The PDK used here is ASAP7 with modified .lib files: the timing, capacitance and power values were changed, while the .lef, .gds and wire RC files are unchanged. All results below are for the modified .lib, and differ from what the original PDK gives.

<file path="src/rtl/maf_norm_seq.sv">
// Multi-cycle normalizer: one shared 32-bit leading-one detector scans the upper
// then the lower mantissa half, then a single shift/exponent-adjust step clamps at zero.
module maf_norm_seq #(
  parameter int EXP_W = 10
) (
  input  logic             clk,
  input  logic             rst_n,
  input  logic             flush,
  input  logic             in_valid,
  output logic             in_ready,
  input  logic [63:0]      in_mant,
  input  logic [EXP_W-1:0] in_exp,
  output logic             out_valid,
  input  logic             out_ready,
  output logic [63:0]      out_mant,
  output logic [EXP_W-1:0] out_exp,
  output logic [6:0]       out_lz,
  output logic             out_zero,
  output logic             out_uflow,
  output logic             busy
);

  typedef enum logic [2:0] {IDLE, SCAN_HI, SCAN_LO, SHIFT, DONE} state_t;

  state_t           state_q, state_d;
  logic [63:0]      mant_q, mant_d;
  logic [EXP_W-1:0] exp_q, exp_d;
  logic [6:0]       lz_q, lz_d;
  logic [63:0]      out_mant_q, out_mant_d;
  logic [EXP_W-1:0] out_exp_q, out_exp_d;
  logic [6:0]       out_lz_q, out_lz_d;
  logic             out_zero_q, out_zero_d;
  logic             out_uflow_q, out_uflow_d;

  logic [31:0]      det_f;
  logic             det_v;
  logic [4:0]       det_lz;
  logic [EXP_W-1:0] lz_ext;
  logic [EXP_W-1:0] sh;

  // Shared detector: the last (highest) set bit seen in the loop wins.
  always_comb begin
    det_f  = (state_q == SCAN_LO) ? mant_q[31:0] : mant_q[63:32];
    det_v  = |det_f;
    det_lz = 5'd0;
    for (int i = 0; i < 32; i++) begin
      if (det_f[i]) det_lz = 5'(31 - i);
    end
  end

  assign lz_ext = EXP_W'(lz_q);
  assign sh     = (lz_ext > exp_q) ? exp_q : lz_ext;

  always_comb begin
    state_d     = state_q;
    mant_d      = mant_q;
    exp_d       = exp_q;
    lz_d        = lz_q;
    out_mant_d  = out_mant_q;
    out_exp_d   = out_exp_q;
    out_lz_d    = out_lz_q;
    out_zero_d  = out_zero_q;
    out_uflow_d = out_uflow_q;
    if (flush) begin
      state_d = IDLE;
    end else begin
      case (state_q)
        IDLE: begin
          if (in_valid) begin
            mant_d  = in_mant;
            exp_d   = in_exp;
            state_d = SCAN_HI;
          end
        end
        SCAN_HI: begin
          if (det_v) begin
            lz_d    = {2'b00, det_lz};
            state_d = SHIFT;
          end else begin
            state_d = SCAN_LO;
          end
        end
        SCAN_LO: begin
          if (det_v) begin
            lz_d    = 7'd32 + {2'b00, det_lz};
            state_d = SHIFT;
          end else begin
            lz_d        = 7'd64;
            out_lz_d    = 7'd64;
            out_zero_d  = 1'b1;
            out_mant_d  = 64'd0;
            out_exp_d   = '0;
            out_uflow_d = 1'b0;
            state_d     = DONE;
          end
        end
        SHIFT: begin
          out_mant_d  = mant_q << sh;
          out_exp_d   = exp_q - sh;
          out_uflow_d = (lz_ext > exp_q);
          out_lz_d    = lz_q;
          out_zero_d  = 1'b0;
          state_d     = DONE;
        end
        DONE: begin
          if (out_ready) state_d = IDLE;
        end
        default: state_d = IDLE;
      endcase
    end
  end

  always_ff @(posedge clk or negedge rst_n) begin
    if (!rst_n) begin
      state_q     <= IDLE;
      mant_q      <= 64'd0;
      exp_q       <= '0;
      lz_q        <= 7'd0;
      out_mant_q  <= 64'd0;
      out_exp_q   <= '0;
      out_lz_q    <= 7'd0;
      out_zero_q  <= 1'b0;
      out_uflow_q <= 1'b0;
    end else begin
      state_q     <= state_d;
      mant_q      <= mant_d;
      exp_q       <= exp_d;
      lz_q        <= lz_d;
      out_mant_q  <= out_mant_d;
      out_exp_q   <= out_exp_d;
      out_lz_q    <= out_lz_d;
      out_zero_q  <= out_zero_d;
      out_uflow_q <= out_uflow_d;
    end
  end

  assign in_ready  = (state_q == IDLE);
  assign out_valid = (state_q == DONE);
  assign busy      = (state_q != IDLE);
  assign out_mant  = out_mant_q;
  assign out_exp   = out_exp_q;
  assign out_lz    = out_lz_q;
  assign out_zero  = out_zero_q;
  assign out_uflow = out_uflow_q;

endmodule

</file>
<file path="config.mk">
export PLATFORM = asap7
export DESIGN_NAME = maf_norm_seq
export DESIGN_NICKNAME = d
export VERILOG_FILES = /design/src/rtl/maf_norm_seq.sv
export SDC_FILE = /design/constraint.sdc
export NUM_CORES = 1
export LEC_CHECK = 0
export BC_NLDM_LIB_FILES = /design/modified/asap7sc7p5t_AO_RVT_FF_nldm_211120.lib /design/modified/asap7sc7p5t_INVBUF_RVT_FF_nldm_220122.lib /design/modified/asap7sc7p5t_OA_RVT_FF_nldm_211120.lib /design/modified/asap7sc7p5t_SIMPLE_RVT_FF_nldm_211120.lib /design/modified/asap7sc7p5t_SEQ_RVT_FF_nldm_220123.lib
export BUFFER_PORTS_ARGS = -buffer_cell BUFx2_ASAP7_75t_R
export CORE_ASPECT_RATIO = 0.8
export CORE_MARGIN = 3
export CORE_UTILIZATION = 55
export CORNER = BC
export CTS_CLUSTER_DIAMETER = 10
export DETAILED_ROUTE_END_ITERATION = 16
export HOLD_SLACK_MARGIN = 2.0
export PLACE_DENSITY_LB_ADDON = 0.12
export SYNTH_ARGS = -nofsm -noshare
export SYNTH_HDL_FRONTEND = slang
export SYNTH_SLANG_ARGS = --single-unit
</file>
<file path="constraint.sdc">
# times in ps, capacitances in fF
create_clock -name clk -period 295 [get_ports clk]
set_input_delay 59 -clock clk [delete_from_list [all_inputs] [get_ports clk]]
set_output_delay 59 -clock clk [all_outputs]
set_load 10 [all_outputs]
</file>
<file path="asap7_excerpts/config.mk">
# Some lines of asap7/config.mk
# A value set with ?= is a default, which the design's own settings replace.
export DONT_USE_CELLS          = *x1p*_ASAP7* *xp*_ASAP7*
export DONT_USE_CELLS          += SDF* ICG*
export PLACE_DENSITY ?= 0.60
export MIN_ROUTING_LAYER       ?= M2
export MIN_CLK_ROUTING_LAYER   ?= M4
export MAX_ROUTING_LAYER       ?= M7
</file>
<file path="asap7_excerpts/tech.lef">
# Some lines of asap7/lef/asap7_tech_1x_201209.lef
LAYER M2
  TYPE ROUTING ;
  DIRECTION HORIZONTAL ;
  WIDTH 0.018 ;
  PITCH 0.045 0.036 ;
END M2
LAYER M3
  TYPE ROUTING ;
  DIRECTION VERTICAL ;
  PITCH 0.036 ;
  WIDTH 0.018 ;
END M3
LAYER M4
  TYPE ROUTING ;
  DIRECTION HORIZONTAL ;
  PITCH 0.048 ;
  WIDTH 0.024 ;
END M4
LAYER M5
  TYPE ROUTING ;
  DIRECTION VERTICAL ;
  PITCH 0.048 ;
  WIDTH 0.024 ;
END M5
LAYER M6
  TYPE ROUTING ;
  DIRECTION HORIZONTAL ;
  PITCH 0.064 ;
  WIDTH 0.032 ;
END M6
LAYER M7
  TYPE ROUTING ;
  DIRECTION VERTICAL ;
  PITCH 0.064 ;
  WIDTH 0.032 ;
  TYPE ROUTING ;
  DIRECTION VERTICAL ;
END M7
# Some lines of asap7/lef/asap7sc7p5t_28_R_1x_220121a.lef
SITE asap7sc7p5t
  CLASS CORE ;
  SIZE 0.054 BY 0.270 ;
END asap7sc7p5t
</file>
<file path="asap7_excerpts/setRC.tcl">
# Some lines of asap7/setRC.tcl
# Resistance in kohm and capacitance in fF, per um of wire. Final timing uses extracted values instead.
set_layer_rc -layer M2 -resistance 4.62311E-02 -capacitance 1.84542E-01
set_layer_rc -layer M3 -resistance 3.63251E-02 -capacitance 1.53955E-01
set_layer_rc -layer M4 -resistance 2.03083E-02 -capacitance 1.89434E-01
set_layer_rc -layer M5 -resistance 1.93005E-02 -capacitance 1.71593E-01
set_layer_rc -layer M6 -resistance 1.18619E-02 -capacitance 1.76146E-01
set_layer_rc -layer M7 -resistance 1.25311E-02 -capacitance 1.47030E-01
set_wire_rc -signal -resistance 3.23151E-02 -capacitance 1.73323E-01
set_wire_rc -clock -resistance 5.13971E-02 -capacitance 1.44549E-01
</file>
<file path="asap7_excerpts/modified/cells.lib">
/* modified .lib (not the original values) */
/* Excerpt of the modified library that the flow read. It holds, for a selection of cell families,
   the type with the most total area after synthesis of run 1. It also covers part of the worst
   setup path after synthesis of run 1. Delay tables are given for some arcs of that path, cut to
   the rows and columns near its slews and loads. Of an arc's conditions, only those that set its
   delay on the path are kept. Further tables are examples, with their first few index points only.
   All files have the units and conditions of the first. Everything else is left out. */
/* /design/modified/asap7sc7p5t_AO_RVT_FF_nldm_211120.lib (modified) */
library (asap7sc7p5t_AO_RVT_FF_nldm_211120) {
  delay_model : table_lookup;
  capacitive_load_unit (1,ff);
  leakage_power_unit : "1pW";
  time_unit : "1ps";
  voltage_unit : "1V";
  input_threshold_pct_fall : 50;
  input_threshold_pct_rise : 50;
  nom_voltage : 0.77;
  output_threshold_pct_fall : 50;
  output_threshold_pct_rise : 50;
  slew_lower_threshold_pct_fall : 10;
  slew_lower_threshold_pct_rise : 10;
  slew_upper_threshold_pct_fall : 90;
  slew_upper_threshold_pct_rise : 90;
  lu_table_template (delay_template_7x7_x1) {
    variable_1 : input_net_transition;
    variable_2 : total_output_net_capacitance;
  }
  power_lut_template (power_template_7x7_x1) {
    variable_1 : input_transition_time;
    variable_2 : total_output_net_capacitance;
  }
  cell (AO21x1_ASAP7_75t_R) {
    area : 0.08748;
    leakage_power () {
      value : 71.3531;
    }
    pin (Y) {
      direction : output;
      function : "(A1 * A2) + (B)";
      timing () {
        related_pin : "A2";
        timing_sense : positive_unate;
        timing_type : combinational;
        cell_fall (delay_template_7x7_x1) {
          index_1 ("5, 10, 20");
          index_2 ("1.44, 2.88");
          values ( \
            "13.0236, 16.1562", \
            "14.1574, 17.28", \
            "16.3373, 19.4866" \
          );
        }
      }
      internal_power () {
        related_pin : "B";
        when : "(!A1 * !A2)";
        rise_power (power_template_7x7_x1) {
          index_1 ("5, 10, 20");
          index_2 ("0.72, 1.44, 2.88");
          values ( \
            "0.102142, 0.106947, 0.111114", \
            "0.0972372, 0.101191, 0.105504", \
            "0.0943656, 0.0979498, 0.102505" \
          );
        }
      }
    }
    pin (A1) {
      direction : input;
      capacitance : 0.570407;
      rise_capacitance : 0.570407;
      fall_capacitance : 0.562669;
    }
    pin (A2) {
      direction : input;
      capacitance : 0.583439;
      rise_capacitance : 0.583439;
      fall_capacitance : 0.583281;
    }
    pin (B) {
      direction : input;
      capacitance : 0.583706;
      rise_capacitance : 0.576673;
      fall_capacitance : 0.583706;
    }
  }
}
/* /design/modified/asap7sc7p5t_INVBUF_RVT_FF_nldm_220122.lib (modified) */
library (asap7sc7p5t_INVBUF_RVT_FF_nldm_211120) {
  lu_table_template (delay_template_7x7_x1) {
    variable_1 : input_net_transition;
    variable_2 : total_output_net_capacitance;
  }
  power_lut_template (power_template_7x7_x1) {
    variable_1 : input_transition_time;
    variable_2 : total_output_net_capacitance;
  }
  cell (BUFx2_ASAP7_75t_R) {
    area : 0.0729;
    leakage_power () {
      value : 66.1037;
    }
    pin (Y) {
      direction : output;
      function : "A";
      internal_power () {
        related_pin : "A";
        rise_power (power_template_7x7_x1) {
          index_1 ("5, 10, 20");
          index_2 ("1.44, 2.88");
          values ( \
            "0.220801, 0.230877", \
            "0.214192, 0.222966", \
            "0.20858, 0.21471" \
          );
        }
      }
    }
    pin (A) {
      direction : input;
      capacitance : 0.421241;
      rise_capacitance : 0.421241;
      fall_capacitance : 0.420995;
    }
  }
  cell (BUFx3_ASAP7_75t_R) {
    area : 0.08748;
    pin (Y) {
      direction : output;
      function : "A";
      timing () {
        related_pin : "A";
        timing_sense : positive_unate;
        timing_type : combinational;
        cell_fall (delay_template_7x7_x1) {
          index_1 ("5, 10, 20");
          index_2 ("1.44, 2.88, 5.76, 11.52");
          values ( \
            "10.1055, 11.4421, 13.6967, 17.6788", \
            "11.445, 12.7827, 15.0316, 19.0153", \
            "14.005, 15.3395, 17.5927, 21.587" \
          );
        }
      }
    }
    pin (A) {
      direction : input;
      capacitance : 0.506264;
      rise_capacitance : 0.506157;
      fall_capacitance : 0.506264;
    }
  }
  cell (INVx1_ASAP7_75t_R) {
    area : 0.04374;
    leakage_power () {
      value : 25.1145;
    }
    pin (Y) {
      direction : output;
      function : "!A";
      timing () {
        related_pin : "A";
        timing_sense : negative_unate;
        timing_type : combinational;
        cell_rise (delay_template_7x7_x1) {
          index_1 ("5, 10");
          index_2 ("0.72, 1.44");
          values ( \
            "2.83143, 3.90805", \
            "3.63719, 4.82483" \
          );
        }
      }
    }
    pin (A) {
      direction : input;
      capacitance : 0.50595;
      rise_capacitance : 0.505922;
      fall_capacitance : 0.50595;
    }
  }
}
/* /design/modified/asap7sc7p5t_OA_RVT_FF_nldm_211120.lib (modified) */
library (asap7sc7p5t_OA_RVT_FF_nldm_211120) {
  lu_table_template (delay_template_7x7_x1) {
    variable_1 : input_net_transition;
    variable_2 : total_output_net_capacitance;
  }
  cell (OA211x2_ASAP7_75t_R) {
    area : 0.11664;
    leakage_power () {
      value : 103.278;
    }
    pin (Y) {
      direction : output;
      function : "(A1 * B * C) + (A2 * B * C)";
      timing () {
        related_pin : "B";
        timing_sense : positive_unate;
        timing_type : combinational;
        when : "(A1 * A2 * C)";
        cell_fall (delay_template_7x7_x1) {
          index_1 ("10, 20");
          index_2 ("1.44, 2.88");
          values ( \
            "14.6634, 16.2163", \
            "16.3524, 17.9074" \
          );
        }
      }
    }
    pin (A1) {
      direction : input;
      capacitance : 0.465403;
      rise_capacitance : 0.46151;
      fall_capacitance : 0.465403;
    }
    pin (A2) {
      direction : input;
      capacitance : 0.49056;
      rise_capacitance : 0.490258;
      fall_capacitance : 0.49056;
    }
    pin (B) {
      direction : input;
      capacitance : 0.375835;
      rise_capacitance : 0.375835;
      fall_capacitance : 0.37005;
    }
    pin (C) {
      direction : input;
      capacitance : 0.384644;
      rise_capacitance : 0.384644;
      fall_capacitance : 0.377662;
    }
  }
}
/* /design/modified/asap7sc7p5t_SIMPLE_RVT_FF_nldm_211120.lib (modified) */
library (asap7sc7p5t_SIMPLE_RVT_FF_nldm_250407) {
  lu_table_template (delay_template_7x7) {
    variable_1 : input_net_transition;
    variable_2 : total_output_net_capacitance;
  }
  cell (AND2x2_ASAP7_75t_R) {
    area : 0.08748;
    cell_leakage_power : 85.9061;
    leakage_power () {
      value : 85.9061;
    }
    pin (Y) {
      direction : output;
      function : "(A * B)";
    }
    pin (A) {
      direction : input;
      capacitance : 0.480698;
      rise_capacitance : 0.480698;
      fall_capacitance : 0.471101;
    }
    pin (B) {
      direction : input;
      capacitance : 0.490459;
      rise_capacitance : 0.489718;
      fall_capacitance : 0.490459;
    }
  }
  cell (AND4x1_ASAP7_75t_R) {
    area : 0.10206;
    pin (Y) {
      direction : output;
      function : "(A * B * C * D)";
      timing () {
        related_pin : "D";
        timing_sense : positive_unate;
        timing_type : combinational;
        cell_rise (delay_template_7x7) {
          index_1 ("5, 10");
          index_2 ("0.72, 1.44, 2.88");
          values ( \
            "14.6477, 16.6109, 19.9035", \
            "15.0536, 17.015, 20.3034" \
          );
        }
      }
    }
    pin (A) {
      direction : input;
      capacitance : 0.558952;
      rise_capacitance : 0.55793;
      fall_capacitance : 0.558952;
    }
    pin (B) {
      direction : input;
      capacitance : 0.52178;
      rise_capacitance : 0.52178;
      fall_capacitance : 0.512819;
    }
    pin (C) {
      direction : input;
      capacitance : 0.520294;
      rise_capacitance : 0.520294;
      fall_capacitance : 0.510537;
    }
    pin (D) {
      direction : input;
      capacitance : 0.535548;
      rise_capacitance : 0.535548;
      fall_capacitance : 0.525171;
    }
  }
  cell (MAJx2_ASAP7_75t_R) {
    area : 0.13122;
    cell_leakage_power : 108.554;
    leakage_power () {
      value : 108.554;
    }
    pin (Y) {
      direction : output;
      function : "(A * B) + (A * C) + (B * C)";
      timing () {
        related_pin : "A";
        timing_sense : positive_unate;
        timing_type : combinational;
        cell_rise (delay_template_7x7) {
          index_1 ("5, 10, 20");
          index_2 ("1.44, 2.88");
          values ( \
            "9.21019, 10.6351", \
            "10.0107, 11.4334", \
            "11.5941, 13.0126" \
          );
        }
      }
    }
    pin (A) {
      direction : input;
      capacitance : 0.7393;
      rise_capacitance : 0.7393;
      fall_capacitance : 0.738957;
    }
    pin (B) {
      direction : input;
      capacitance : 1.40078;
      rise_capacitance : 1.38841;
      fall_capacitance : 1.40078;
    }
    pin (C) {
      direction : input;
      capacitance : 1.20631;
      rise_capacitance : 1.20345;
      fall_capacitance : 1.20631;
    }
  }
  cell (NAND2x1_ASAP7_75t_R) {
    area : 0.08748;
    cell_leakage_power : 107.344;
    leakage_power () {
      value : 107.344;
    }
    pin (Y) {
      direction : output;
      function : "(!A) + (!B)";
      timing () {
        related_pin : "A";
        timing_sense : negative_unate;
        timing_type : combinational;
        cell_rise (delay_template_7x7) {
          index_1 ("5, 10");
          index_2 ("0.72, 1.44, 2.88");
          values ( \
            "7.057, 8.87905, 12.4209", \
            "8.54852, 10.3815, 13.9474" \
          );
        }
      }
    }
    pin (A) {
      direction : input;
      capacitance : 1.20846;
      rise_capacitance : 1.20846;
      fall_capacitance : 1.17075;
    }
    pin (B) {
      direction : input;
      capacitance : 1.21022;
      rise_capacitance : 1.20841;
      fall_capacitance : 1.21022;
    }
  }
  cell (NOR2x1_ASAP7_75t_R) {
    area : 0.08748;
    cell_leakage_power : 45.8729;
    leakage_power () {
      value : 45.8729;
    }
    pin (Y) {
      direction : output;
      function : "(!A * !B)";
      timing () {
        related_pin : "A";
        timing_sense : negative_unate;
        timing_type : combinational;
        cell_fall (delay_template_7x7) {
          index_1 ("5, 10, 20");
          index_2 ("0.72, 1.44");
          values ( \
            "6.40922, 8.05084", \
            "7.79662, 9.45447", \
            "9.90702, 12.0086" \
          );
        }
      }
    }
    pin (A) {
      direction : input;
      capacitance : 1.00228;
      rise_capacitance : 0.96853;
      fall_capacitance : 1.00228;
    }
    pin (B) {
      direction : input;
      capacitance : 1.01585;
      rise_capacitance : 1.01585;
      fall_capacitance : 1.01405;
    }
  }
  cell (OR3x1_ASAP7_75t_R) {
    area : 0.08748;
    cell_leakage_power : 66.2541;
    leakage_power () {
      value : 66.2541;
    }
    pin (Y) {
      direction : output;
      function : "(A) + (B) + (C)";
      timing () {
        related_pin : "A";
        timing_sense : positive_unate;
        timing_type : combinational;
        cell_rise (delay_template_7x7) {
          index_1 ("5, 10, 20");
          index_2 ("0.72, 1.44, 2.88");
          values ( \
            "5.99132, 7.23966, 9.57948", \
            "6.83532, 8.08524, 10.4296", \
            "7.98816, 9.25608, 11.6325" \
          );
        }
      }
    }
    pin (A) {
      direction : input;
      capacitance : 0.594862;
      rise_capacitance : 0.594862;
      fall_capacitance : 0.593745;
    }
    pin (B) {
      direction : input;
      capacitance : 0.558;
      rise_capacitance : 0.547329;
      fall_capacitance : 0.558;
    }
    pin (C) {
      direction : input;
      capacitance : 0.588104;
      rise_capacitance : 0.576178;
      fall_capacitance : 0.588104;
    }
  }
  cell (TIEHIx1_ASAP7_75t_R) {
    area : 0.04374;
    cell_leakage_power : 0.631338;
    leakage_power () {
      value : 0.631338;
    }
    pin (H) {
      direction : output;
      function : "1";
    }
  }
  cell (XNOR2x2_ASAP7_75t_R) {
    area : 0.16038;
    cell_leakage_power : 142.016;
    leakage_power () {
      value : 142.016;
    }
    pin (Y) {
      direction : output;
      function : "(A * B) + (!A * !B)";
      timing () {
        related_pin : "B";
        timing_sense : non_unate;
        timing_type : combinational;
        cell_rise (delay_template_7x7) {
          index_1 ("5, 10");
          index_2 ("2.88, 5.76");
          values ( \
            "11.7278, 13.8401", \
            "12.4873, 14.6021" \
          );
        }
      }
    }
    pin (A) {
      direction : input;
      capacitance : 0.941549;
      rise_capacitance : 0.935972;
      fall_capacitance : 0.941549;
    }
    pin (B) {
      direction : input;
      capacitance : 0.882476;
      rise_capacitance : 0.882476;
      fall_capacitance : 0.798849;
    }
  }
}
/* /design/modified/asap7sc7p5t_SEQ_RVT_FF_nldm_220123.lib (modified) */
library (asap7sc7p5t_SEQ_RVT_FF_nldm_220123) {
  lu_table_template (delay_template_7x7) {
    variable_1 : input_net_transition;
    variable_2 : total_output_net_capacitance;
  }
  power_lut_template (passive_power_template_7x1) {
    variable_1 : input_transition_time;
  }
  cell (DFFASRHQNx1_ASAP7_75t_R) {
    area : 0.37908;
    leakage_power () {
      value : 133.47;
    }
    pin (QN) {
      direction : output;
      function : "IQN";
      timing () {
        related_pin : "CLK";
        timing_sense : non_unate;
        timing_type : rising_edge;
        cell_fall (delay_template_7x7) {
          index_1 ("5, 10");
          index_2 ("0.72, 1.44");
          values ( \
            "24.8352, 27.4997", \
            "25.8771, 28.545" \
          );
        }
      }
    }
    pin (CLK) {
      direction : input;
      capacitance : 0.39749;
      rise_capacitance : 0.39749;
      fall_capacitance : 0.397337;
      internal_power () {
        when : "(!D * !RESETN * !SETN * !QN)";
        rise_power (passive_power_template_7x1) {
          index_1 ("5, 10, 20");
          values ( \
            "0.18732, 0.18461, 0.181984" \
          );
        }
      }
    }
    pin (D) {
      direction : input;
      capacitance : 0.492509;
      rise_capacitance : 0.492509;
      fall_capacitance : 0.490204;
    }
    pin (RESETN) {
      direction : input;
      capacitance : 0.634298;
      rise_capacitance : 0.634298;
      fall_capacitance : 0.632239;
    }
    pin (SETN) {
      direction : input;
      capacitance : 0.919923;
      rise_capacitance : 0.918067;
      fall_capacitance : 0.919923;
    }
    ff (IQN,IQNN) {
      clear : "!SETN";
      clocked_on : "CLK";
      next_state : "!D";
      preset : "!RESETN";
    }
  }
}
</file>
The following results are with the modified .lib, not the original.
Word-level counts from Yosys, hierarchy flattened
Cells that the tools add are included.
{"block": "classes", "muxes": 53, "n_reduce_logical": 9, "shifts": 1, "n_addsub": 2, "n_eq_ne": 8, "n_bitwise": 1, "order_cmp": 1}
{"operator": "5-bit two-way mux", "n": 32}
{"operator": "64-bit one-hot mux with 2 select lines", "n": 1}
{"operator": "64-bit two-way mux", "n": 1}
{"operator": "64-bit by 10-bit left shift with 64-bit output", "n": 1}
{"operator": "32-bit two-way mux", "n": 1}
{"operator": "32-bit OR reduction", "n": 1}
{"operator": "7-bit one-hot mux with 2 select lines", "n": 2}
{"operator": "7-bit two-way mux", "n": 3}
{"operator": "10-bit two-way mux", "n": 2}
{"operator": "10-bit one-hot mux with 2 select lines", "n": 1}
{"operator": "3-bit one-hot mux with 5 select lines", "n": 1}
{"operator": "3-bit two-way mux", "n": 4}
{"operator": "7-bit by 10-bit greater-than comparator with 1-bit output", "n": 1}
{"operator": "10-bit subtractor", "n": 1}
{"operator": "3-bit AND reduction", "n": 3}
{"operator": "6-bit by 5-bit adder with 7-bit output (first input constant)", "n": 1}
{"operator": "3-bit by 2-bit equality test with 1-bit output (second input constant)", "n": 2}
{"operator": "2-bit != test (second input constant)", "n": 2}
{"operator": "1-bit one-hot mux with 2 select lines", "n": 2}
{"operator": "2-bit nonzero test", "n": 2}
{"operator": "3-bit by 1-bit equality test with 1-bit output (second input constant)", "n": 1}
{"operator": "3-bit equality test (second input constant)", "n": 1}
{"operator": "3-bit logical NOT", "n": 1}
{"operator": "1-bit two-way mux", "n": 3}
{"operator": "other kinds (5)", "n": 5}
{"block": "word_totals", "ff_bits": 167}

Logic depth before layout (Yosys ltp)
Gate-level depths: netlist of run 1.
{"block": "depth", "word_depth": 37, "mapped_depth": 16, "depth_no_buf": 12}

Least setup slack after synthesis of run 1
OpenSTA, ideal clock, no wires.
{"block": "synth_path", "path_kind": "register to register", "startpoint": "register exp_q[5]", "endpoint": "register out_mant_q[63], in the netlist out_mant[63]", "t_arrival_ps": 235.5, "path_buffers": 4, "synth_period_minus_slack_ps": 245.5, "setup_slack_ps": 49.5, "stages_incl_launch_ff": 17, "required_time_ps": 285.0, "cell_sequence": "DFFASRHQNx1 BUFx6f XNOR2x2 AND4x1 AND4x1 NOR2x1 OA211x2 BUFx3 AO21x2 BUFx6f BUFx3 AO21x1 OA22x2 AO21x1 NAND2x1 AO32x1 AO221x1"}
{"block": "synth_between", "elab_chain_len": 4}
{"item": "start: declaration", "line_no": "27", "text": "logic [EXP_W-1:0] exp_q, exp_d;"}
{"item": "start signal: assignment", "line_no": "127", "text": "exp_q <= exp_d;"}
{"item": "7-bit by 10-bit greater-than comparator with 1-bit output", "line_no": "52", "text": "assign sh = (lz_ext > exp_q) ? exp_q : lz_ext;"}
{"item": "10-bit two-way mux (*)", "line_no": "52"}
{"item": "64-bit by 10-bit left shift with 64-bit output (*)", "line_no": "98", "text": "out_mant_d = mant_q << sh;"}
{"item": "64-bit one-hot mux with 2 select lines (*)", "line_no": "67", "text": "case (state_q)"}
{"item": "end signal: assignment", "line_no": "129", "text": "out_mant_q <= out_mant_d;"}
{"item": "end: declaration", "line_no": "29", "text": "logic [63:0] out_mant_q, out_mant_d;"}
Mark *: on every way between the ends. The rest lies on a longest branch, timed or not.
A chain may end at the register's enable or synchronous reset.

Worst setup path in the final report of run 1
{"block": "layout_path", "startpoint": "register lz_q[3]", "endpoint": "register out_mant_q[47], in the netlist out_mant[47]"}
{"block": "layout_between", "elab_chain_len": 4}
{"item": "start: declaration", "line_no": "28", "text": "logic [6:0] lz_q, lz_d;"}
{"item": "start signal: assignment", "line_no": "128", "text": "lz_q <= lz_d;"}
{"item": "7-bit by 10-bit greater-than comparator with 1-bit output", "line_no": "52"}
{"item": "10-bit two-way mux (*)", "line_no": "52"}
{"item": "64-bit by 10-bit left shift with 64-bit output (*)", "line_no": "98"}
{"item": "64-bit one-hot mux with 2 select lines (*)", "line_no": "67"}
Marks and branches as above.

Cells and area after synthesis of run 1, for the excerpt's cell types
{"lib_cell": "DFFASRHQNx1", "n": 167, "area_um2": 63.306}
{"lib_cell": "AO21x1", "n": 213, "area_um2": 18.633}
{"lib_cell": "BUFx2", "n": 155, "area_um2": 11.300}
{"lib_cell": "NAND2x1", "n": 127, "area_um2": 11.110}
{"lib_cell": "OA211x2", "n": 76, "area_um2": 8.865}
{"lib_cell": "AND2x2", "n": 96, "area_um2": 8.398}
{"lib_cell": "NOR2x1", "n": 88, "area_um2": 7.698}
{"lib_cell": "AND4x1", "n": 57, "area_um2": 5.817}
{"lib_cell": "INVx1", "n": 124, "area_um2": 5.424}
{"lib_cell": "OR3x1", "n": 29, "area_um2": 2.537}
{"lib_cell": "XNOR2x2", "n": 10, "area_um2": 1.604}
{"lib_cell": "BUFx3", "n": 13, "area_um2": 1.137}
{"lib_cell": "MAJx2", "n": 4, "area_um2": 0.525}
{"lib_cell": "TIEHIx1", "n": 1, "area_um2": 0.044}
{"lib_cell": "other types (30)", "n": 432, "area_um2": 55.914}
{"lib_cell": "all cells", "n": 1592, "area_um2": 202.312}

Cell delays on the worst setup path before layout of run 1
OpenSTA, ideal clock, no wires.
{"block": "synth_path_start", "path_kind": "register to register", "launch_clock_arrival_ps": 0.0}
{"lib_cell": "DFFASRHQNx1", "arc": "CLK->QN", "edge_in_out": "rise->fall", "in_slew_ps": 0.0, "fanout": 1, "output_load_fF": 0.97, "arc_delay_ps": 24.7}
{"lib_cell": "BUFx6f", "arc": "A->Y", "edge_in_out": "fall->fall", "in_slew_ps": 10.9, "fanout": 7, "output_load_fF": 4.67, "arc_delay_ps": 12.2}
{"lib_cell": "XNOR2x2", "arc": "B->Y", "edge_in_out": "fall->rise", "in_slew_ps": 6.2, "fanout": 4, "output_load_fF": 3.48, "arc_delay_ps": 12.3}
{"lib_cell": "AND4x1", "arc": "D->Y", "edge_in_out": "rise->rise", "in_slew_ps": 7.7, "fanout": 1, "output_load_fF": 0.54, "arc_delay_ps": 14.4}
{"lib_cell": "AND4x1", "arc": "D->Y", "edge_in_out": "rise->rise", "in_slew_ps": 6.3, "fanout": 2, "output_load_fF": 1.48, "arc_delay_ps": 16.8}
{"lib_cell": "NOR2x1", "arc": "A->Y", "edge_in_out": "rise->fall", "in_slew_ps": 10.2, "fanout": 3, "output_load_fF": 1.28, "arc_delay_ps": 9.1}
{"lib_cell": "OA211x2", "arc": "B->Y", "edge_in_out": "fall->fall", "in_slew_ps": 10.5, "fanout": 1, "output_load_fF": 0.51, "arc_delay_ps": 13.7}
{"lib_cell": "BUFx3", "arc": "A->Y", "edge_in_out": "fall->fall", "in_slew_ps": 4.8, "fanout": 5, "output_load_fF": 3.91, "arc_delay_ps": 12.2}
{"lib_cell": "AO21x2", "arc": "B->Y", "edge_in_out": "fall->fall", "in_slew_ps": 8.2, "fanout": 3, "output_load_fF": 2.19, "arc_delay_ps": 16.7}
{"lib_cell": "BUFx6f", "arc": "A->Y", "edge_in_out": "fall->fall", "in_slew_ps": 8.3, "fanout": 10, "output_load_fF": 6.94, "arc_delay_ps": 12.4}
{"lib_cell": "BUFx3", "arc": "A->Y", "edge_in_out": "fall->fall", "in_slew_ps": 7.7, "fanout": 10, "output_load_fF": 7.67, "arc_delay_ps": 15.7}
{"lib_cell": "AO21x1", "arc": "A2->Y", "edge_in_out": "fall->fall", "in_slew_ps": 13.1, "fanout": 3, "output_load_fF": 1.62, "arc_delay_ps": 15.2}
{"lib_cell": "OA22x2", "arc": "A2->Y", "edge_in_out": "fall->fall", "in_slew_ps": 9.5, "fanout": 2, "output_load_fF": 1.70, "arc_delay_ps": 10.5}
{"lib_cell": "AO21x1", "arc": "A1->Y", "edge_in_out": "fall->fall", "in_slew_ps": 5.1, "fanout": 1, "output_load_fF": 1.17, "arc_delay_ps": 13.0}
{"lib_cell": "NAND2x1", "arc": "A->Y", "edge_in_out": "fall->rise", "in_slew_ps": 7.8, "fanout": 2, "output_load_fF": 0.88, "arc_delay_ps": 8.3}
{"lib_cell": "AO32x1", "arc": "A3->Y", "edge_in_out": "rise->rise", "in_slew_ps": 9.8, "fanout": 1, "output_load_fF": 0.52, "arc_delay_ps": 14.2}
{"lib_cell": "AO221x1", "arc": "B1->Y", "edge_in_out": "rise->rise", "in_slew_ps": 7.3, "fanout": 1, "output_load_fF": 0.49, "arc_delay_ps": 13.9}
{"block": "synth_path_end", "t_arrival_ps": 235.5, "required_time_ps": 285.0, "setup_slack_ps": 49.5}

The following results are with the modified .lib, not the original.
==> summary by stage, run 1 <==
STA
At the pin with the least slew margin, the transition time is 120 ps. In this run the tightest slew margin relative to its limit is 0.625. The number of hold violations in the final report came to 0. The minimum clock period after layout is 281 ps. Setup repair after global routing left no endpoint under its margin. The final clock period utilization by the worst path is 0.954. The final worst clock skew is 4.91 ps. Setup violations remaining at the end of the flow were counted as 0. The final setup TNS is 0 ps. For this run, the top clock speed supported by timing is 3.55 GHz.

The number of max-slew violations in the final report is 0.

Cells and area
Summing all multi-input logic gate instances after layout gives 119 sq um. The share of layout cells above drive strength 1 is 0.299. Fill cells in the final layout number 2080.

The layout overhead on the synthesized area is 10.3%. In the final layout, flip-flops and latches occupy 63.3 sq um. The number of inserted diodes is 0.

The final net count is 1902.

Floorplan
The site row count is 62. For this configuration, the core starts out at a cell density of 0.565. The die outline area is 635 sq um.

After floorplanning, the core was sized to cover 358 sq um. The I/O pin count is 165. The die width is 27.4 um. The chip height is 23.2 um.

Worst hold path
The class of the tightest hold or removal check is reg -> reg. Counting instances, the worst hold path has a depth of 1.

Synthesis
For this run, asynchronously set or reset flops after synthesis account for 1.00. The main combinational cell family by area after synthesis is compound AO/OA/AOI/OAI gates. The flop and latch count out of synthesis is 167.

For this run, the number of Yosys warnings is 1. Counting distinct cell types in the post-synthesis netlist gives 44. The commonest register cell after synthesis is DFFASRHQNx1. The synthesized cell area is 202 sq um. Of the total synthesized cell area, the portion taken by AND, OR, NAND and NOR gates is 0.219. The gate count of the mapped netlist is 1592.

The area fraction in compound gates after synthesis is 0.358. The area share of fa/ha/maj cells after synthesis is 0.00259. The fraction of synthesized cell area in xor and xnor cells is 0.00966. The sequential fraction of the synthesis area is 0.313. The average instance in the mapped netlist occupies 0.127 sq um.

Placed design
The global placement routability congestion is 0.638. Input and output buffers added on the ports amount to 164. Detailed placement finished with a half-perimeter wire length of 4.92 mm.

Drt
The count of nets left with antenna violations once routing finished came out at 0. The number of vias per cell is 8.89. After detailed routing, the number of remaining DRC violations is 0.

After detailed routing, the total wire length is 6.30 mm. The routed layout has 17398 vias. In this run, the number of DRC markers left after iteration 0 of detailed routing was 706. After detailed routing, the average wire length per cell comes to 3.22 um. Before antenna repair, the detailed router went through 5 iterations.

Clock network
The tree is rooted in a BUFx8. The maximum number of buffers from clock root to sink is 2. The number of clock buffers added by TritonCTS is 17. CTS built an H-tree with a depth of 4. In this run, post-CTS hold repair placed 0 buffers. The CTS tree is done. After clock tree synthesis, the setup repair step added 0 buffers. The post-cts sizing count is 0. The clock latency of the later-clocked register in the worst-skew pair is 47 ps. Clock tree synthesis found a total of 167 sinks. The clock edge transition at the registers on the reported setup and hold paths is 8 ps.

GRT
The wire length of the first global-routing pass is 9.08 mm. The number of global-route vias before repair was 14622. The pin count of the biggest net entering global routing is 58.

The total routing resource utilization after global routing is 0.115. After global routing the overflow that remains totals 0.

Critical path
In this run the register-to-register setup slack is 14 ps. The worst setup path is launched from a register. The worst setup path is captured at a register. STA puts the critical path data required time at 335 ps. The arrival time of data at the critical path endpoint is 321 ps. The cell at the slowest stage of the critical path is DFFASRHQNx1.

Walking the worst path, the cells encountered are XNOR2x1 > AND4x1 > AND4x1 > OR2x2 > AO211x2 > OAI21x1 > AND2x2 > AO32x1 > AO221x1 > AO21x1 > AO32x1 > AO221x1. The worst reg-to-reg path cell count is 12. The delay of the slowest critical-path stage is 34 ps. The worst setup path is of the reg -> reg kind.

Along the worst path, the maximum fanout reaches 22.

Power
The power density relative to cell area is 32400 nW/um^2. The overall power is 0.00724 W. The leakage power is 107 nW. Across the VDD grid, the largest voltage drop is 0.0246 V.

Status
The run finished with clean final reports.

Flow run
Across the run, the number of max-cap violations was 0.
[final cells by class]
class	instances	area share
tie	167	0.0327
inverter	125	0.0247
sequential	167	0.284
tap	124	0.0162
clock inverter	9	0.00307
multi-input combinational	1118	0.534
timing repair buffer	227	0.0809
clock buffer	20	0.0248
[cells by family after synthesis]
kind of cell,after synthesis
adders and majority gates,4
other,1
and+or+nand+nor,486
DFF,167
xor gates and xnor gates,12
AOI/OAI and AO/OA,616
buffers and inverters,306
[path summary, 6_finish.rpt]
check | startpoint | to
min in group asynchronous | rst_n | lz_q[0]
hold reg to reg | out_exp[0] | out_exp[0]
max in group asynchronous | rst_n | mant_q[40]
setup / recovery | lz_q[3] | out_mant[47]
hold / removal | out_exp[0] | out_exp[0]
setup reg to reg | lz_q[3] | out_mant[47]
[cell usage after synthesis (all sizes together) (16+ instances only)]
cell,number,area (sq um)
AND4,57,5.82
AND2,97,8.54
AO22,24,3.15
NOR2,88,7.70
OR3,29,2.54
OR4,16,1.63
NAND2,131,11.7
INV,125,5.51
DFFASRHQN,167,63.3
OR2,20,1.75
OAI22,24,3.50
AND3,41,3.59
AO32,78,9.10
AO21,215,18.8
OA21,34,3.47
BUF,181,14.2
OA211,76,8.86
AO221,53,7.73
AO211,21,4.90
AOI21,41,4.78
[sequential cells by signal, summed over array words and instances, names as in the netlist]
signal / count
state_q: 3
mant_q: 64
out_uflow: 1
out_exp: 10
out_mant: 64
out_zero: 1
exp_q: 10
out_lz: 7
lz_q: 7
[worst max-delay path: cells and delay by family (launching register included)]
family,cells,cell delay (ps)
AO/OA/AOI/OAI,7,148
XOR/XNOR,1,12
flip-flops,1,34
AND/OR/NAND/NOR,4,73
[layer usage]
layer  up-vias  routed length [um]  global-route usage
M7           -                   0                   0
M6           0                   1                   0
M5           6                 285              0.0338
M4         191                1190              0.0627
M3        1846                2830               0.211
M2        9281                1990               0.255
M1        6074                   -                   -
[where the power goes]
| part | switching [W] | internal, W |
|---|---|---|
| sequential | 0.000303 | 0.000651 |
| combinational | 0.00343 | 0.00202 |
| clock | 0.000305 | 0.000523 |
| total | 0.00404 | 0.00319 |
[layout by cell type (no fill, tap or decap), types with 11 or more instances in the layout]
cell type    netlist  final
AND2x2            96     96
AND3x1            41     40
AND4x1            57     57
AO211x2           21     21
AO21x1           213    213
AO221x1           53     53
AO22x1            24     24
AO32x1            78     78
AOI21x1           41     41
BUFx16f            0     16
BUFx2            155    167
BUFx3             13     53
DFFASRHQNx1      167    167
INVx1            124    124
NAND2x1          127    127
NOR2x1            88     88
OA211x2           76     76
OA21x2            34     34
OA22x2            11     11
OAI21x1           11     11
OAI22x1           24     24
OR2x2             20     20
OR3x1             29     29
OR4x1             16     16
TIEHIx1            1    167
[per-stage QoR]
step           hold slack, ps  setup slack [ps]   util  instances  cell area [sq um]
2_1_floorplan            22.4              49.5      -       1758                210
3_3_place_gp             23.6              26.7  0.606       1928                217
3_5_place_dp             23.5              24.8  0.606       1928                217
4_1_cts                  21.0              20.1  0.624       1957                223
5_1_grt                  22.1              5.84  0.624       1957                223
6_report                 23.6              13.6  0.624       1957                223
Power figures use the tool's default switching activity.
==> run 2: changes to the inputs <==
Settings changed: PLACE_DENSITY set to 0.74, PLACE_DENSITY_LB_ADDON 0.12 to not set.
The following results are with the modified .lib, not the original.
==> run 2 against run 1 <==
Against the previous run:
- setup slack lost 12 ps
- power grew 0.30%
- routed wire length shrank 0.37%
- core utilization grew 0.44 points
- cell area grew 0.71%
- cell count grew 0.10%
- largest cell class unchanged
==> summary by stage, run 2 (synthesis results as in run 1) <==
Floorplan
The I/O pin count is 165 (unchanged). The chip height is 23.2 um (unchanged). The site row count is 62 (unchanged).

The die outline area came to 635 sq um (unchanged). The core outline area is 358 sq um (unchanged). The initial core utilization is 0.565 (unchanged). The die width is 27.4 um (unchanged).

Clock network
The clock latency of the later-clocked register in the worst-skew pair came to 49 ps (+3 ps). The count of buffers added by post-CTS timing repair for setup is 0 (unchanged). The clock edge transition at the registers on the reported setup and hold paths is 8 ps (about the same). The post-cts sizing count was 0 (unchanged).

The CTS H-tree depth was 4 (unchanged). The number of clock sinks seen by CTS is 167 (unchanged). The CTS tree is done. The cell at the root of the clock tree is BUFx8. The hold buffer count at cts is 0 (unchanged).

The maximum number of buffers from clock root to sink was 2 (unchanged). The number of buffers inserted during clock tree synthesis is 17 (unchanged).

Drt
The iteration count of the initial detailed-routing pass was 5 (unchanged). The sum of routed wire segments on M2 is 1.96 mm (-1.8%). The routed length on M3 is 2.91 mm (+2.8%).

The total via count after detailed routing is 17537 (+0.80%). The number of vias per cell is 8.95 (+0.70%). The total routed wirelength is 6.27 mm (-0.37%). The detailed-route DRC error count was 0 (unchanged).

The M4 layer wire length in the routed design is 1.12 mm (-5.8%). The DRC violation total after the first TritonRoute iteration was 655 (-7.2%). The final routed wire length divided by cell count is 3.20 um (-0.47%).

The number of routed nets with antenna violations is 0 (unchanged).

STA
Setup repair after global routing left no endpoint under its margin. The number of max-slew violations in the final report is 0 (unchanged). The total setup violations reported at the end of the flow was 0 (unchanged). The maximum achievable frequency is 3.40 GHz (-4.2%). The final clock period utilization by the worst path is 0.996 (+0.0420). The final worst clock skew came to 7.72 ps (+2.82 ps). The smallest setup slack after layout is 1.19 ps (-12.4 ps). The worst-case headroom to the max-slew limit came to 0.549 (-0.0759). The number of hold violations in the final report was 0 (unchanged). The minimum clock period after layout is 294 ps (+12.4 ps). The final setup TNS is 0 ps (unchanged). The worst-margin pin slew is 144 ps (+24.3 ps). The worst hold margin is 23.3 ps (-0.297 ps).

Placed design
The global placement routability congestion is 0.656 (+2.7%). The post-placement cell area was 217 sq um (about the same). The worst slack at placement is 16.2 ps (-8.61 ps). The number of buffers inserted by port buffering is 164 (unchanged). The detailed-placement wirelength estimate is 4.85 mm (-1.6%).

Cells and area
The share of layout cells above drive strength 1 is 0.300 (+0.000764). The leading cell type in the layout, fill and taps excluded is AO21x1. The multi-input gate area in the final layout is 119 sq um (unchanged).

The number of inserted diodes is 0 (unchanged). In the layout the commonest cells are 213 x AO21x1, 167 x DFFASRHQNx1, 167 x TIEHIx1. The area growth from synthesis to layout is 11.1%.

The final net count was 1901 (-0.053%). The register area came to 63.3 sq um (unchanged). The number of inserted filler cells in the final layout is 2016 (-3.1%).

The cell area after layout came to 225 sq um (+0.71%).

Power
The leakage power was 107 nW (+0.34%). The maximum ir drop on the vdd rail is 0.0221 V (-10%). The overall power is 0.00726 W (+0.30%). The power density relative to cell area is 32300 nW/um^2 (-0.40%).

Critical path
The worst reg-to-reg path cell count is 10 (-2). The startpoint type of the worst setup path is a register. The largest fanout on the critical path is 41 (+86%). The arrival time of data at the critical path endpoint is 339 ps (+18 ps).

The required time of the critical path is 340 ps (+5 ps). The kind of end point of the critical path is a register. The worst setup path is of the reg -> reg kind.

Status
The run finished with clean final reports.

GRT
The total congestion overflow after global routing is 0 (unchanged). The number of global-route vias before repair is 14774 (+1.0%). The wire length of the first global-routing pass is 9.04 mm (-0.50%). The pin count of the biggest net entering global routing came to 58 (unchanged). The total routing resource utilization after global routing is 0.114 (-0.000805).

Flow run
The number of max-cap violations is 0 (unchanged).

Worst hold path
The number of instances on the worst hold path came to 2 (+1). The min-delay analysis places its worst path in the category in -> reg.
## run 2: cell count changes in the layout (fill, tap and decap cells not counted)
cell,change
INVx3,+4
BUFx2,-3
CKINVDCx5p33,+3
INVx2,-3
BUFx3,-2
INVx4,-2
INVx6,+2
BUFx4f,+1
BUFx6f,+1
CKINVDCx6p67,+1
CKINVDCx8,+1
INVx5,-1
## run 2: final timing paths
kind / startpoint / endpoint / slack [ps]
setup / recovery: exp_q[1] / out_mant[58] / 1
hold / removal: in_exp[6] / exp_q[6] / 23
setup reg to reg: exp_q[1] / out_mant[58] / 1
hold reg to reg: out_exp[5] / out_exp[5] / 24
max in group asynchronous: rst_n / mant_q[50] / 183
min in group asynchronous: rst_n / out_mant[23] / 24
## run 2: metal layers
metal | vias up | GRT usage | part of all wire
M1 | 6074 | - | -
M2 | 9364 | 0.248 | 0.31
M3 | 1888 | 0.218 | 0.46
M4 | 208 | 0.0544 | 0.18
M5 | 3 | 0.0355 | 0.045
M6 | 0 | 0 | 0.00048
M7 | - | 0 | 0
## run 2: worst max-delay path, stage by stage (launching register included)
cell and delay [ps]:
DFFASRHQNx1 41, INVx4 4, AO22x1 15, AO21x1 15, AO21x2 18, AO21x1 21, BUFx3 27, AO21x1 38
AND2x2 30, OA211x2 30, AO221x1 18
## run 2: power breakdown
group          internal (W)  leakage [nW]  switching (W)
logic               0.00201          89.2        0.00342
registers          0.000651          12.9       0.000303
clock network      0.000536          4.99       0.000340
## run 2: cell type report
class | instances | area share
Tap cell | 124 | 0.0161
Clock inverter | 14 | 0.0106
Multi-Input combinational cell | 1118 | 0.530
Clock buffer | 18 | 0.0241
Sequential cell | 167 | 0.282
Inverter | 125 | 0.0245
Timing Repair Buffer | 226 | 0.0802
Tie cell | 167 | 0.0325
## run 2: per-stage QoR
step / std cells / utilization
after global placement: 1927 / 0.606
after detailed placement: 1927 / 0.606
final: 1959 / 0.628
after global routing: 1959 / 0.628
after CTS: 1959 / 0.628
after floorplan: 1758 / -
